==> config.mk <==
export PLATFORM = asap7
export DESIGN_NAME = pid_mc
export DESIGN_NICKNAME = d
export VERILOG_FILES = /design/src/rtl/pid_pkg.sv /design/src/rtl/pid_mac.sv /design/src/rtl/pid_mc.sv
export SDC_FILE = /design/constraint.sdc
export NUM_CORES = 2
export LEC_CHECK = 0
export BUFFER_PORTS_ARGS = -buffer_cell BUFx2_ASAP7_75t_R
export CELL_PAD_IN_SITES_DETAIL_PLACEMENT = 1
export CELL_PAD_IN_SITES_GLOBAL_PLACEMENT = 2
export CORE_MARGIN = 2
export CORE_UTILIZATION = 43
export CORNER = WC
export DETAILED_ROUTE_END_ITERATION = 6
export PLACE_DENSITY = 0.89
export SLEW_MARGIN = 10
export SYNTH_ARGS = -nofsm -noshare
export SYNTH_HDL_FRONTEND = slang
export SYNTH_SLANG_ARGS = --single-unit
==> constraint.sdc <==
# times in ps, capacitances in fF
create_clock -name clk -period 3590 [get_ports clk]
set_input_delay 897.5 -clock clk [delete_from_list [all_inputs] [get_ports clk]]
set_output_delay 897.5 -clock clk [all_outputs]
set_load 0.5 [all_outputs]
==> src/rtl/pid_pkg.sv <==
// Shared definitions for the multi-channel PID controller: FSM state
// encodings, register-map offsets and the saturation helpers.
package pid_pkg;

    typedef logic [2:0] state_t;

    localparam state_t ST_IDLE  = 3'd0;
    localparam state_t ST_ERR   = 3'd1;
    localparam state_t ST_MUL_P = 3'd2;
    localparam state_t ST_MUL_I = 3'd3;
    localparam state_t ST_MUL_D = 3'd4;
    localparam state_t ST_OUT   = 3'd5;
    localparam state_t ST_DONE  = 3'd6;

    localparam int REG_KP      = 0;
    localparam int REG_KI      = 1;
    localparam int REG_KD      = 2;
    localparam int REG_LIMIT   = 3;
    localparam int REGS_PER_CH = 4;

    // Clamp to the full two's-complement range of a w-bit signed value.
    function automatic logic signed [63:0] sat_d(input logic signed [63:0] x, input int w);
        logic signed [63:0] hi;
        logic signed [63:0] lo;
        hi = (64'sd1 <<< (w - 1)) - 64'sd1;
        lo = -(64'sd1 <<< (w - 1));
        if (x > hi)      return hi;
        else if (x < lo) return lo;
        else             return x;
    endfunction

    // Symmetric clamp for the integrator so wind-up cannot reach the asymmetric minimum.
    function automatic logic signed [63:0] sat_acc(input logic signed [63:0] x, input int w);
        logic signed [63:0] hi;
        hi = (64'sd1 <<< (w - 1)) - 64'sd1;
        if (x > hi)       return hi;
        else if (x < -hi) return -hi;
        else              return x;
    endfunction

endpackage

==> src/rtl/pid_mac.sv <==
// Shared signed multiply-accumulate for all channels. The accumulator is
// wide enough that three gain*term products never overflow; the output is
// the Q-scaled sum clamped symmetrically to the channel limit.
module pid_mac #(
    parameter int D_WIDTH = 16,
    parameter int Q_BITS  = 13,
    parameter int ACC_W   = 20
) (
    input  logic                      clk,
    input  logic                      rstb,
    input  logic                      clr,
    input  logic                      acc_en,
    input  logic signed [D_WIDTH-1:0] a,
    input  logic signed [ACC_W-1:0]   b,
    input  logic [D_WIDTH-2:0]        limit,
    output logic signed [D_WIDTH-1:0] result
);
    import pid_pkg::*;

    localparam int AW = D_WIDTH + ACC_W + 2;

    logic signed [D_WIDTH+ACC_W-1:0] prod;
    logic signed [AW-1:0]            acc;
    logic signed [AW-1:0]            shifted;
    logic signed [AW-1:0]            lim_w;

    assign prod = a * b;

    // Load the first product of a channel, then accumulate the rest.
    always_ff @(posedge clk or negedge rstb) begin
        if (!rstb)       acc <= '0;
        else if (clr)    acc <= AW'(prod);
        else if (acc_en) acc <= acc + AW'(prod);
    end

    // Floor-shift out the fractional bits and clamp to +/-limit.
    always_comb begin
        shifted = acc >>> Q_BITS;
        lim_w   = AW'(signed'({1'b0, limit}));
        result  = D_WIDTH'(shifted);
        if (shifted > lim_w)       result = D_WIDTH'(lim_w);
        else if (shifted < -lim_w) result = D_WIDTH'(-lim_w);
    end

endmodule

==> src/rtl/pid_mc.sv <==
// Multi-channel PID controller. One FSM walks the channels in turn through
// a shared MAC; results collect in a shadow array and are published to
// out together on a single out_valid pulse.
module pid_mc #(
    parameter int D_WIDTH = 16,
    parameter int Q_BITS  = 13,
    parameter int N_CH    = 4,
    parameter int GUARD   = 4
) (
    input  logic                      clk,
    input  logic                      rstb,
    input  logic                      write_enable,
    input  logic                      iterate_enable,
    input  logic [D_WIDTH-1:0]        reg_addr,
    input  logic [D_WIDTH-1:0]        reg_data,
    input  logic [N_CH*D_WIDTH-1:0]   target,
    input  logic [N_CH*D_WIDTH-1:0]   measurement,
    output logic [N_CH*D_WIDTH-1:0]   out,
    output logic                      out_valid,
    output logic                      busy
);
    import pid_pkg::*;

    localparam int ACC_W = D_WIDTH + GUARD;
    localparam int CH_W  = (N_CH > 1) ? $clog2(N_CH) : 1;

    state_t                    state;
    logic [CH_W-1:0]           ch;
    logic [N_CH*D_WIDTH-1:0]   tgt_q;
    logic [N_CH*D_WIDTH-1:0]   meas_q;

    logic signed [D_WIDTH-1:0] kp     [N_CH];
    logic signed [D_WIDTH-1:0] ki     [N_CH];
    logic signed [D_WIDTH-1:0] kd     [N_CH];
    logic [D_WIDTH-2:0]        limit  [N_CH];
    logic signed [ACC_W-1:0]   integ  [N_CH];
    logic signed [D_WIDTH-1:0] e_prev [N_CH];
    logic signed [D_WIDTH-1:0] shadow [N_CH];

    logic signed [D_WIDTH-1:0] e_r, d_r;
    logic signed [ACC_W-1:0]   i_r;
    logic signed [D_WIDTH-1:0] tgt_c, meas_c, e_sat, d_sat;
    logic signed [ACC_W-1:0]   i_sat;

    logic                      mac_clr, mac_en;
    logic signed [D_WIDTH-1:0] mac_a;
    logic signed [ACC_W-1:0]   mac_b;
    logic signed [D_WIDTH-1:0] mac_result;

    logic                      wr_ok;
    logic [CH_W-1:0]           wa_ch;

    // Writes land only while fully idle so an iteration sees one gain set.
    assign wr_ok = !write_enable && !busy && (state == ST_IDLE)
                   && (reg_addr < D_WIDTH'(REGS_PER_CH * N_CH));
    assign wa_ch = reg_addr[2 +: CH_W];

    // Register file: gains and clamp limits.
    always_ff @(posedge clk or negedge rstb) begin
        if (!rstb) begin
            for (int c = 0; c < N_CH; c++) begin
                kp[c]    <= '0;
                ki[c]    <= '0;
                kd[c]    <= '0;
                limit[c] <= '1;
            end
        end else if (wr_ok) begin
            case (reg_addr[1:0])
                2'(REG_KP):    kp[wa_ch]    <= reg_data;
                2'(REG_KI):    ki[wa_ch]    <= reg_data;
                2'(REG_KD):    kd[wa_ch]    <= reg_data;
                2'(REG_LIMIT): limit[wa_ch] <= reg_data[D_WIDTH-2:0];
                default: ;
            endcase
        end
    end

    // Error, integrator and derivative terms for the current channel.
    always_comb begin
        tgt_c  = tgt_q[ch*D_WIDTH +: D_WIDTH];
        meas_c = meas_q[ch*D_WIDTH +: D_WIDTH];
        e_sat  = D_WIDTH'(sat_d(64'(tgt_c) - 64'(meas_c), D_WIDTH));
        i_sat  = ACC_W'(sat_acc(64'(integ[ch]) + 64'(e_sat), ACC_W));
        d_sat  = D_WIDTH'(sat_d(64'(e_sat) - 64'(e_prev[ch]), D_WIDTH));
    end

    // Route the gain/term pair for the current multiply step into the MAC.
    always_comb begin
        mac_clr = 1'b0;
        mac_en  = 1'b0;
        mac_a   = '0;
        mac_b   = '0;
        case (state)
            ST_MUL_P: begin mac_clr = 1'b1; mac_a = kp[ch]; mac_b = ACC_W'(e_r); end
            ST_MUL_I: begin mac_en  = 1'b1; mac_a = ki[ch]; mac_b = i_r;         end
            ST_MUL_D: begin mac_en  = 1'b1; mac_a = kd[ch]; mac_b = ACC_W'(d_r); end
            default: ;
        endcase
    end

    pid_mac #(.D_WIDTH(D_WIDTH), .Q_BITS(Q_BITS), .ACC_W(ACC_W)) u_mac (
        .clk    (clk),
        .rstb   (rstb),
        .clr    (mac_clr),
        .acc_en (mac_en),
        .a      (mac_a),
        .b      (mac_b),
        .limit  (limit[ch]),
        .result (mac_result)
    );

    // Sequencer: per channel ERR -> MUL_P -> MUL_I -> MUL_D -> OUT, then DONE.
    // busy trails the FSM by one cycle so it covers the out_valid cycle.
    always_ff @(posedge clk or negedge rstb) begin
        if (!rstb) begin
            state     <= ST_IDLE;
            ch        <= '0;
            tgt_q     <= '0;
            meas_q    <= '0;
            e_r       <= '0;
            d_r       <= '0;
            i_r       <= '0;
            out       <= '0;
            out_valid <= 1'b0;
            busy      <= 1'b0;
            for (int c = 0; c < N_CH; c++) begin
                integ[c]  <= '0;
                e_prev[c] <= '0;
                shadow[c] <= '0;
            end
        end else begin
            out_valid <= 1'b0;
            busy      <= (state != ST_IDLE);
            case (state)
                ST_IDLE: if (iterate_enable) begin
                    tgt_q  <= target;
                    meas_q <= measurement;
                    ch     <= '0;
                    state  <= ST_ERR;
                end
                ST_ERR: begin
                    e_r   <= e_sat;
                    i_r   <= i_sat;
                    d_r   <= d_sat;
                    state <= ST_MUL_P;
                end
                ST_MUL_P: state <= ST_MUL_I;
                ST_MUL_I: state <= ST_MUL_D;
                ST_MUL_D: state <= ST_OUT;
                ST_OUT: begin
                    shadow[ch] <= mac_result;
                    integ[ch]  <= i_r;
                    e_prev[ch] <= e_r;
                    if (ch == CH_W'(N_CH - 1)) begin
                        state <= ST_DONE;
                    end else begin
                        ch    <= ch + 1'b1;
                        state <= ST_ERR;
                    end
                end
                ST_DONE: begin
                    for (int c = 0; c < N_CH; c++) out[c*D_WIDTH +: D_WIDTH] <= shadow[c];
                    out_valid <= 1'b1;
                    state     <= ST_IDLE;
                end
                default: state <= ST_IDLE;
            endcase
        end
    end

endmodule

After elaboration in Yosys (flattened, before gate mapping)
Index checks and enable logic that the tools add are counted.
{ "classes": {"order_cmp": 13, "muxes": 54, "n_bitwise": 2, "n_mul": 1, "n_eq_ne": 12, "shift": 2, "addsub": 6, "reduce_logical": 19} }
{ "ops": {"columns": ["operator", "count"], "rows": [
  ["$bwmux W64", 5],
  ["$mux W16", 16],
  ["$bmux W16 S2", 4],
  ["$shiftx A64 B7 Y16", 2],
  ["$mux W20", 5],
  ["$bwmux W80", 1],
  ["$mux W38", 2],
  ["$demux W16 S2", 2],
  ["$bwmux W60", 1],
  ["$pmux W20 S3", 1],
  ["$pmux W16 S3", 1],
  ["$mux W15", 3],
  ["$bmux W20 S2", 1],
  ["$demux W20 S2", 1],
  ["$add A38 B36 Y38", 1],
  ["$lt A25 B38 Y1", 1],
  ["$neg A15 Y38", 1],
  ["$mul A16 B20 Y36", 1],
  ["$gt A17 B16 Y1 const B", 2],
  ["$lt A17 B16 Y1 const B", 2],
  ["$sub A16 B16 Y17", 2],
  ["$bmux W15 S2", 1],
  ["$demux W15 S2", 1],
  ["$gt A25 B16 Y1", 1],
  ["28 further kinds", 51]
]} }
{ "totals": {"output_inout_bits": 66, "wordCells": 148, "regBits": 749, "input_bits": 164} }

Depth between registers and ports, before layout
{ "logic_depth": {"depth_word": 9, "mapped_depth": 60, "mapped_depth_nobuf": 39} }

By module
From an unflattened synthesis, not the netlist that was laid out.
{ "hier_totals": {"cells_unflattened": 6522, "hier_area_um2": 851.836} }
{ "modules_own_cells": {"columns": ["mod", "n_inst", "cells_each", "seq_area_each_um2", "area_each_um2"], "rows": [
  ["pid_mc", 1, 3963, 269.526, 572.921],
  ["pid_mac", 1, 2559, 14.405, 278.915]
]} }

Worst setup path before layout
OpenSTA, ideal clock, no wires.
{ "synth_timing": {"kind": "reg2reg", "start": "register ch[0]", "end": "register i_r[10]", "setup_time_ps": 34.4, "n_path_buf": 22, "synth_period_minus_slack_ps": 2764.8, "t_required_ps": 3555.6, "stages_incl_launch_ff": 59, "setup_slack_ps": 825.2, "t_arrival_ps": 2730.3, "path_cell_list": "DFFASRHQNx1 BUFx12f BUFx12f BUFx6f BUFx3 BUFx2 BUFx2 BUFx2 BUFx2 BUFx2 BUFx2 BUFx2 BUFx2 BUFx2 BUFx2 BUFx2 BUFx2 BUFx2 [... 23 more ...] NAND3x1 AND5x1 OA31x2 OAI21x1 AO222x2 NAND2x1 MAJx2 AOI21x1 AO21x1 OA21x2 OA21x2 AO21x1 FAx1 BUFx2 BUFx2 OR3x1 OA211x2 INVx1"} }
{ "synth_between": {"elab_chain_len": 9, "word_cells_on_any_way": 16, "cone_classes": "2 x add/sub; 4 x order compare; 2 x shift; 7 x mux; 1 x bitwise"} }
{ "synth_rtl": {"columns": ["item", "line_no", "rtl"], "rows": [
  ["start, declared", "pid_mc.sv:28", "logic [CH_W-1:0] ch;"],
  ["start signal, assigned", "pid_mc.sv:157", "ch <= ch + 1'b1;"],
  ["$shiftx A64 B7 Y16 (on tied branches)", "pid_mc.sv:80, pid_mc.sv:81", null],
  ["$sub A16 B16 Y17", "pid_mc.sv:82", "e_sat = D_WIDTH'(sat_d(64'(tgt_c) - 64'(meas_c), D_WIDTH));"],
  ["$lt A17 B16 Y1", "pid_pkg.sv:28", "else if (x < lo) return lo;"],
  ["$mux W16", "pid_pkg.sv:28", null],
  ["$mux W16", "pid_pkg.sv:27", "if (x > hi) return hi;"],
  ["$add A20 B16 Y21 (*)", "pid_mc.sv:83", "i_sat = ACC_W'(sat_acc(64'(integ[ch]) + 64'(e_sat), ACC_W));"],
  ["$lt A21 B20 Y1", "pid_pkg.sv:37", "else if (x < -hi) return -hi;"],
  ["$mux W20", "pid_pkg.sv:37", null],
  ["$mux W20 (*)", "pid_pkg.sv:36", "if (x > hi) return hi;"],
  ["end signal, assigned", "pid_mc.sv:143", "i_r <= i_sat;"],
  ["end, declared", "pid_mc.sv:41", "logic signed [ACC_W-1:0] i_r;"]
]} }
Every way passes the cells marked *; elsewhere a longest branch is shown, timed or not. The select of a mux whose other input is x is not followed.
A chain may end at the register's enable or synchronous reset.

Worst setup path in the final report
{ "layout_timing": {"start": "register ch[0]", "end": "register u_mac.acc[37]"} }
{ "layout_between": {"elab_chain_len": 9, "word_cells_on_any_way": 15, "cone_classes": "1 x add/sub; 1 x mul; 12 x mux; 1 x bitwise"} }
{ "layout_rtl": {"columns": ["item", "line_no", "rtl"], "rows": [
  ["$not A2 Y3 (implied by the code) (*)", "pid_mc.sv:94, pid_mc.sv:95, pid_mc.sv:96", null],
  ["$bmux W16 S2 (on tied branches)", "pid_mc.sv:96, pid_mc.sv:94, pid_mc.sv:95", null],
  ["$mux W16 (on tied branches) (2 in a row)", "pid_mc.sv:96, pid_mc.sv:94, pid_mc.sv:95", null],
  ["$pmux W16 S3 (*)", "pid_mc.sv:93", "case (state)"],
  ["$mul A16 B20 Y36 (*)", "pid_mac.sv:27", "assign prod = a * b;"],
  ["$add A38 B36 Y38", "pid_mac.sv:33", "else if (acc_en) acc <= acc + AW'(prod);"],
  ["$mux W38", "pid_mac.sv:33", null],
  ["$mux W38 (*)", "pid_mac.sv:32", "else if (clr) acc <= AW'(prod);"],
  ["end signal, assigned", "pid_mac.sv:32", null],
  ["end signal, assigned", "pid_mac.sv:33", null],
  ["end, declared", "pid_mac.sv:23", "logic signed [AW-1:0] acc;"]
]} }
Marked as above.

==> results.sh <==
export IMPL_cp_max_fo=87
export IMPL_vias=59700
export IMPL_die_w_um=48.4
export IMPL_cpMostUsedCell="FAx1"
export IMPL_cts_root_buf="BUFx16f"
export IMPL_dr_wl_m4_um=2110
export IMPL_gp_congestion=0.572
export IMPL_layout_nets=7635
export IMPL_hold_class="reg -> reg"
export IMPL_cts_tree="done"
export IMPL_m3_length_um=10300
export IMPL_synth_seq_cells=749
export IMPL_core_area_um2=1950
export IMPL_postCtsResizedCells=0
export IMPL_synth_warnings=1
export IMPL_start_kind="register"
export IMPL_die_area_um2=2340
export IMPL_grt_pass1_wl_um=31800
export IMPL_grt_usage_pct=10.5
export IMPL_num_antenna_cells=0
export IMPL_numClockSinks=749
export IMPL_rsz0062_at_grt="false"
export IMPL_io_buffer_count=229
export IMPL_async_flop_share_pct=100
export IMPL_synth_top_cell_area_share_pct=33.5
export IMPL_tightest_slew_ps=283
export IMPL_pre_cts_slack_ps=1112
export IMPL_clkLatencyLatePin_ps=134
export IMPL_fmax_mhz=400
export IMPL_dp_hpwl_um=15100
export IMPL_syn_cell_area_um2=846
export IMPL_slowest_stage="FAx1"
export IMPL_routed_top_layer="M6"
export IMPL_cts_max_path_buffers=3
export IMPL_max_cap_violations=0
export IMPL_cts_buffers_inserted=45
export IMPL_io_pins=230
export IMPL_finalSetupTns_ps=0
export IMPL_clk_pin_slew_worst_paths_ps=21
export IMPL_area_growth_pct=7.54
export IMPL_cp_arrival_ps=2589
export IMPL_drcViolationCount=0
export IMPL_ys_types=53
export IMPL_end_kind="register"
export IMPL_fin_skew_ps=18.0
export IMPL_synth_seq_area_share_pct=33.5
export IMPL_required_ps=3681
export IMPL_grt_ovfl_total=0
export IMPL_grt_max_degree=88
export IMPL_rows=163
export IMPL_layout_min_cycle_time_ps=2498
export IMPL_drt_iter0_drc=1563
export IMPL_layout_drive_gt1_share_pct=32.1
export IMPL_period_share_pct=69.6
export IMPL_routed_wirelength_um=20800
export IMPL_maxSlewHeadroom_pct=11.6
export IMPL_slew_viol_final=0
export IMPL_setup_viol=0
export IMPL_crit_type="reg -> reg"
export IMPL_post_drt_wl_per_cell_um=2.73
export IMPL_firstDrtPassIters=4
export IMPL_synth_ff_type="DFFASRHQNx1"
export IMPL_setup_ws_ps=1092
export IMPL_syn_mean_instance_area_um2=0.131
export IMPL_synth_largest_area_cell="DFFASRHQNx1"
export IMPL_final_hold_viol_count=0
export IMPL_htreeDepth=2
export IMPL_synth_cells=6458
export IMPL_worst_path_largest_cell_delay_ps=158
export IMPL_start_util_pct=43.4
export IMPL_first_global_vias=55700
export IMPL_cts_setup_buffers=0
export IMPL_m2Wirelength_um=8090
export IMPL_ys_top_cells_by_area="DFFASRHQNx1 (34%), NAND2x1 (7.8%), FAx1 (7.2%)"
export IMPL_die_y_um=48.4
export IMPL_outcome="finished, final reports clean"
export IMPL_routed_via_density=7.84
export IMPL_cts_hold_buf=0
export IMPL_drtAntennaViolNets=0
## worst max-delay path: cells and delay by family (launching register included)
family          cells  cell delay (ps)
simple gates       10              443
xor+xnor            4              314
compound gates      8              425
fa+ha+maj           5              528
buf+inv             6              543
flops               1              122
## cell families after synthesis
kind of cell             synth area share [%]
AO/OA/AOI/OAI                            22.2
XOR/XNOR                                 5.47
adder cells (fa/ha/maj)                  8.99
buffers and inverters                    8.27
flip-flops                               33.5
other                                 0.00517
AND/OR/NAND/NOR                          21.6
## through the flow
step / hold WS [ps] / util [%] / instance area, um2 / cells
final: 81.0 / 46.7 / 910 / 7616
after detailed placement: 81.8 / 45.4 / 885 / 7532
after global routing: 83.3 / 46.7 / 910 / 7616
after global placement: 80.9 / 45.4 / 885 / 7532
after CTS: 81.8 / 46.7 / 910 / 7616
after floorplan: 78.4 / - / 879 / 7206
## area by class of cell
class	instances	area, um2
fillers	12700	1040
multi-input cells	4426	492
flip-flops and latches	749	284
inverters	862	37.9
tie cells	749	32.8
repair buffers	338	26.1
clock buffers	66	22.9
well taps	408	11.9
clock inverters	18	2.36
## cell usage in the layout, fill, tap and decap left out, types with 9 or more instances in the layout
cell	netlist	routed
XNOR2x2	208	208
AO221x1	31	31
OA21x2	506	506
OA211x2	239	239
AOI22x1	14	14
MAJx2	113	113
AND4x1	26	26
BUFx24	0	41
BUFx10	0	9
OR2x2	144	144
OR4x1	34	34
AOI21x1	165	165
INVx3	0	9
OAI22x1	21	21
AND5x1	9	9
NAND3x1	17	17
AOI211x1	18	18
BUFx2	394	304
AO32x1	42	42
OA22x2	14	14
AO31x2	10	10
AO21x1	430	430
NOR3x1	17	17
AND2x2	512	512
DFFASRHQNx1	749	749
AND3x1	95	95
TIEHIx1	1	749
INVx1	859	858
BUFx5	0	23
OAI21x1	107	107
XOR2x2	75	75
FAx1	300	300
NOR2x1	272	272
AO211x2	31	31
BUFx3	12	12
OR3x1	150	150
NAND2x1	753	753
OA31x2	15	15
AO22x1	19	19
## final timing paths
check,endpoint,slack [ps],cells after the start,from
min in group asynchronous,out[20]$_DFFE_PN0P_,790,1,rstb
worst min register to register,e_prev[45]$_DFFE_PN0P_,81,1,e_prev[45]$_DFFE_PN0P_
worst min-delay path,e_prev[45]$_DFFE_PN0P_,81,1,e_prev[45]$_DFFE_PN0P_
worst max-delay path,u_mac.acc[37]$_DFFE_PN0P_,1092,33,ch[0]$_DFFE_PN0P_
worst max register to register,u_mac.acc[37]$_DFFE_PN0P_,1092,33,ch[0]$_DFFE_PN0P_
max in group asynchronous,kp[31]$_DFFE_PN0P_,1919,6,rstb
## routing by layer
| metal | track usage, % | vias to the layer above |
|---|---|---|
| M1 | - | 21000 |
| M2 | 25.8 | 35300 |
| M3 | 21.8 | 3203 |
| M4 | 2.47 | 211 |
| M5 | 1.03 | 4 |
| M6 | 0 | 0 |
| M7 | 0 | - |
## synthesized netlist by cell type (all sizes together), types with 15 or more instances
master,instances
INV,862
NAND2,754
DFFASRHQN,749
AND2,514
OA21,506
AO21,433
BUF,420
FA,300
NOR2,272
OA211,239
XNOR2,213
AOI21,165
OR3,150
OR2,144
MAJ,113
OAI21,107
AND3,95
XOR2,75
AO32,42
OR4,34
AO211,31
AO221,31
AND4,27
OAI22,21
AO22,19
AOI211,18
NAND3,17
NOR3,17
OA31,15
## state kept, by name, indices dropped and copies added, names as in the netlist
register   cells
d_r           16
ki            64
ch             2
i_r           20
e_prev        64
kd            64
tgt_q         64
limit         60
busy           1
u_mac.acc     38
shadow        64
meas_q        64
integ         80
out           64
state          3
out_valid      1
e_r           16
kp            64
Power is not shown: default switching activity piles up to over one toggle a cycle in this logic, so the estimate is an artifact.
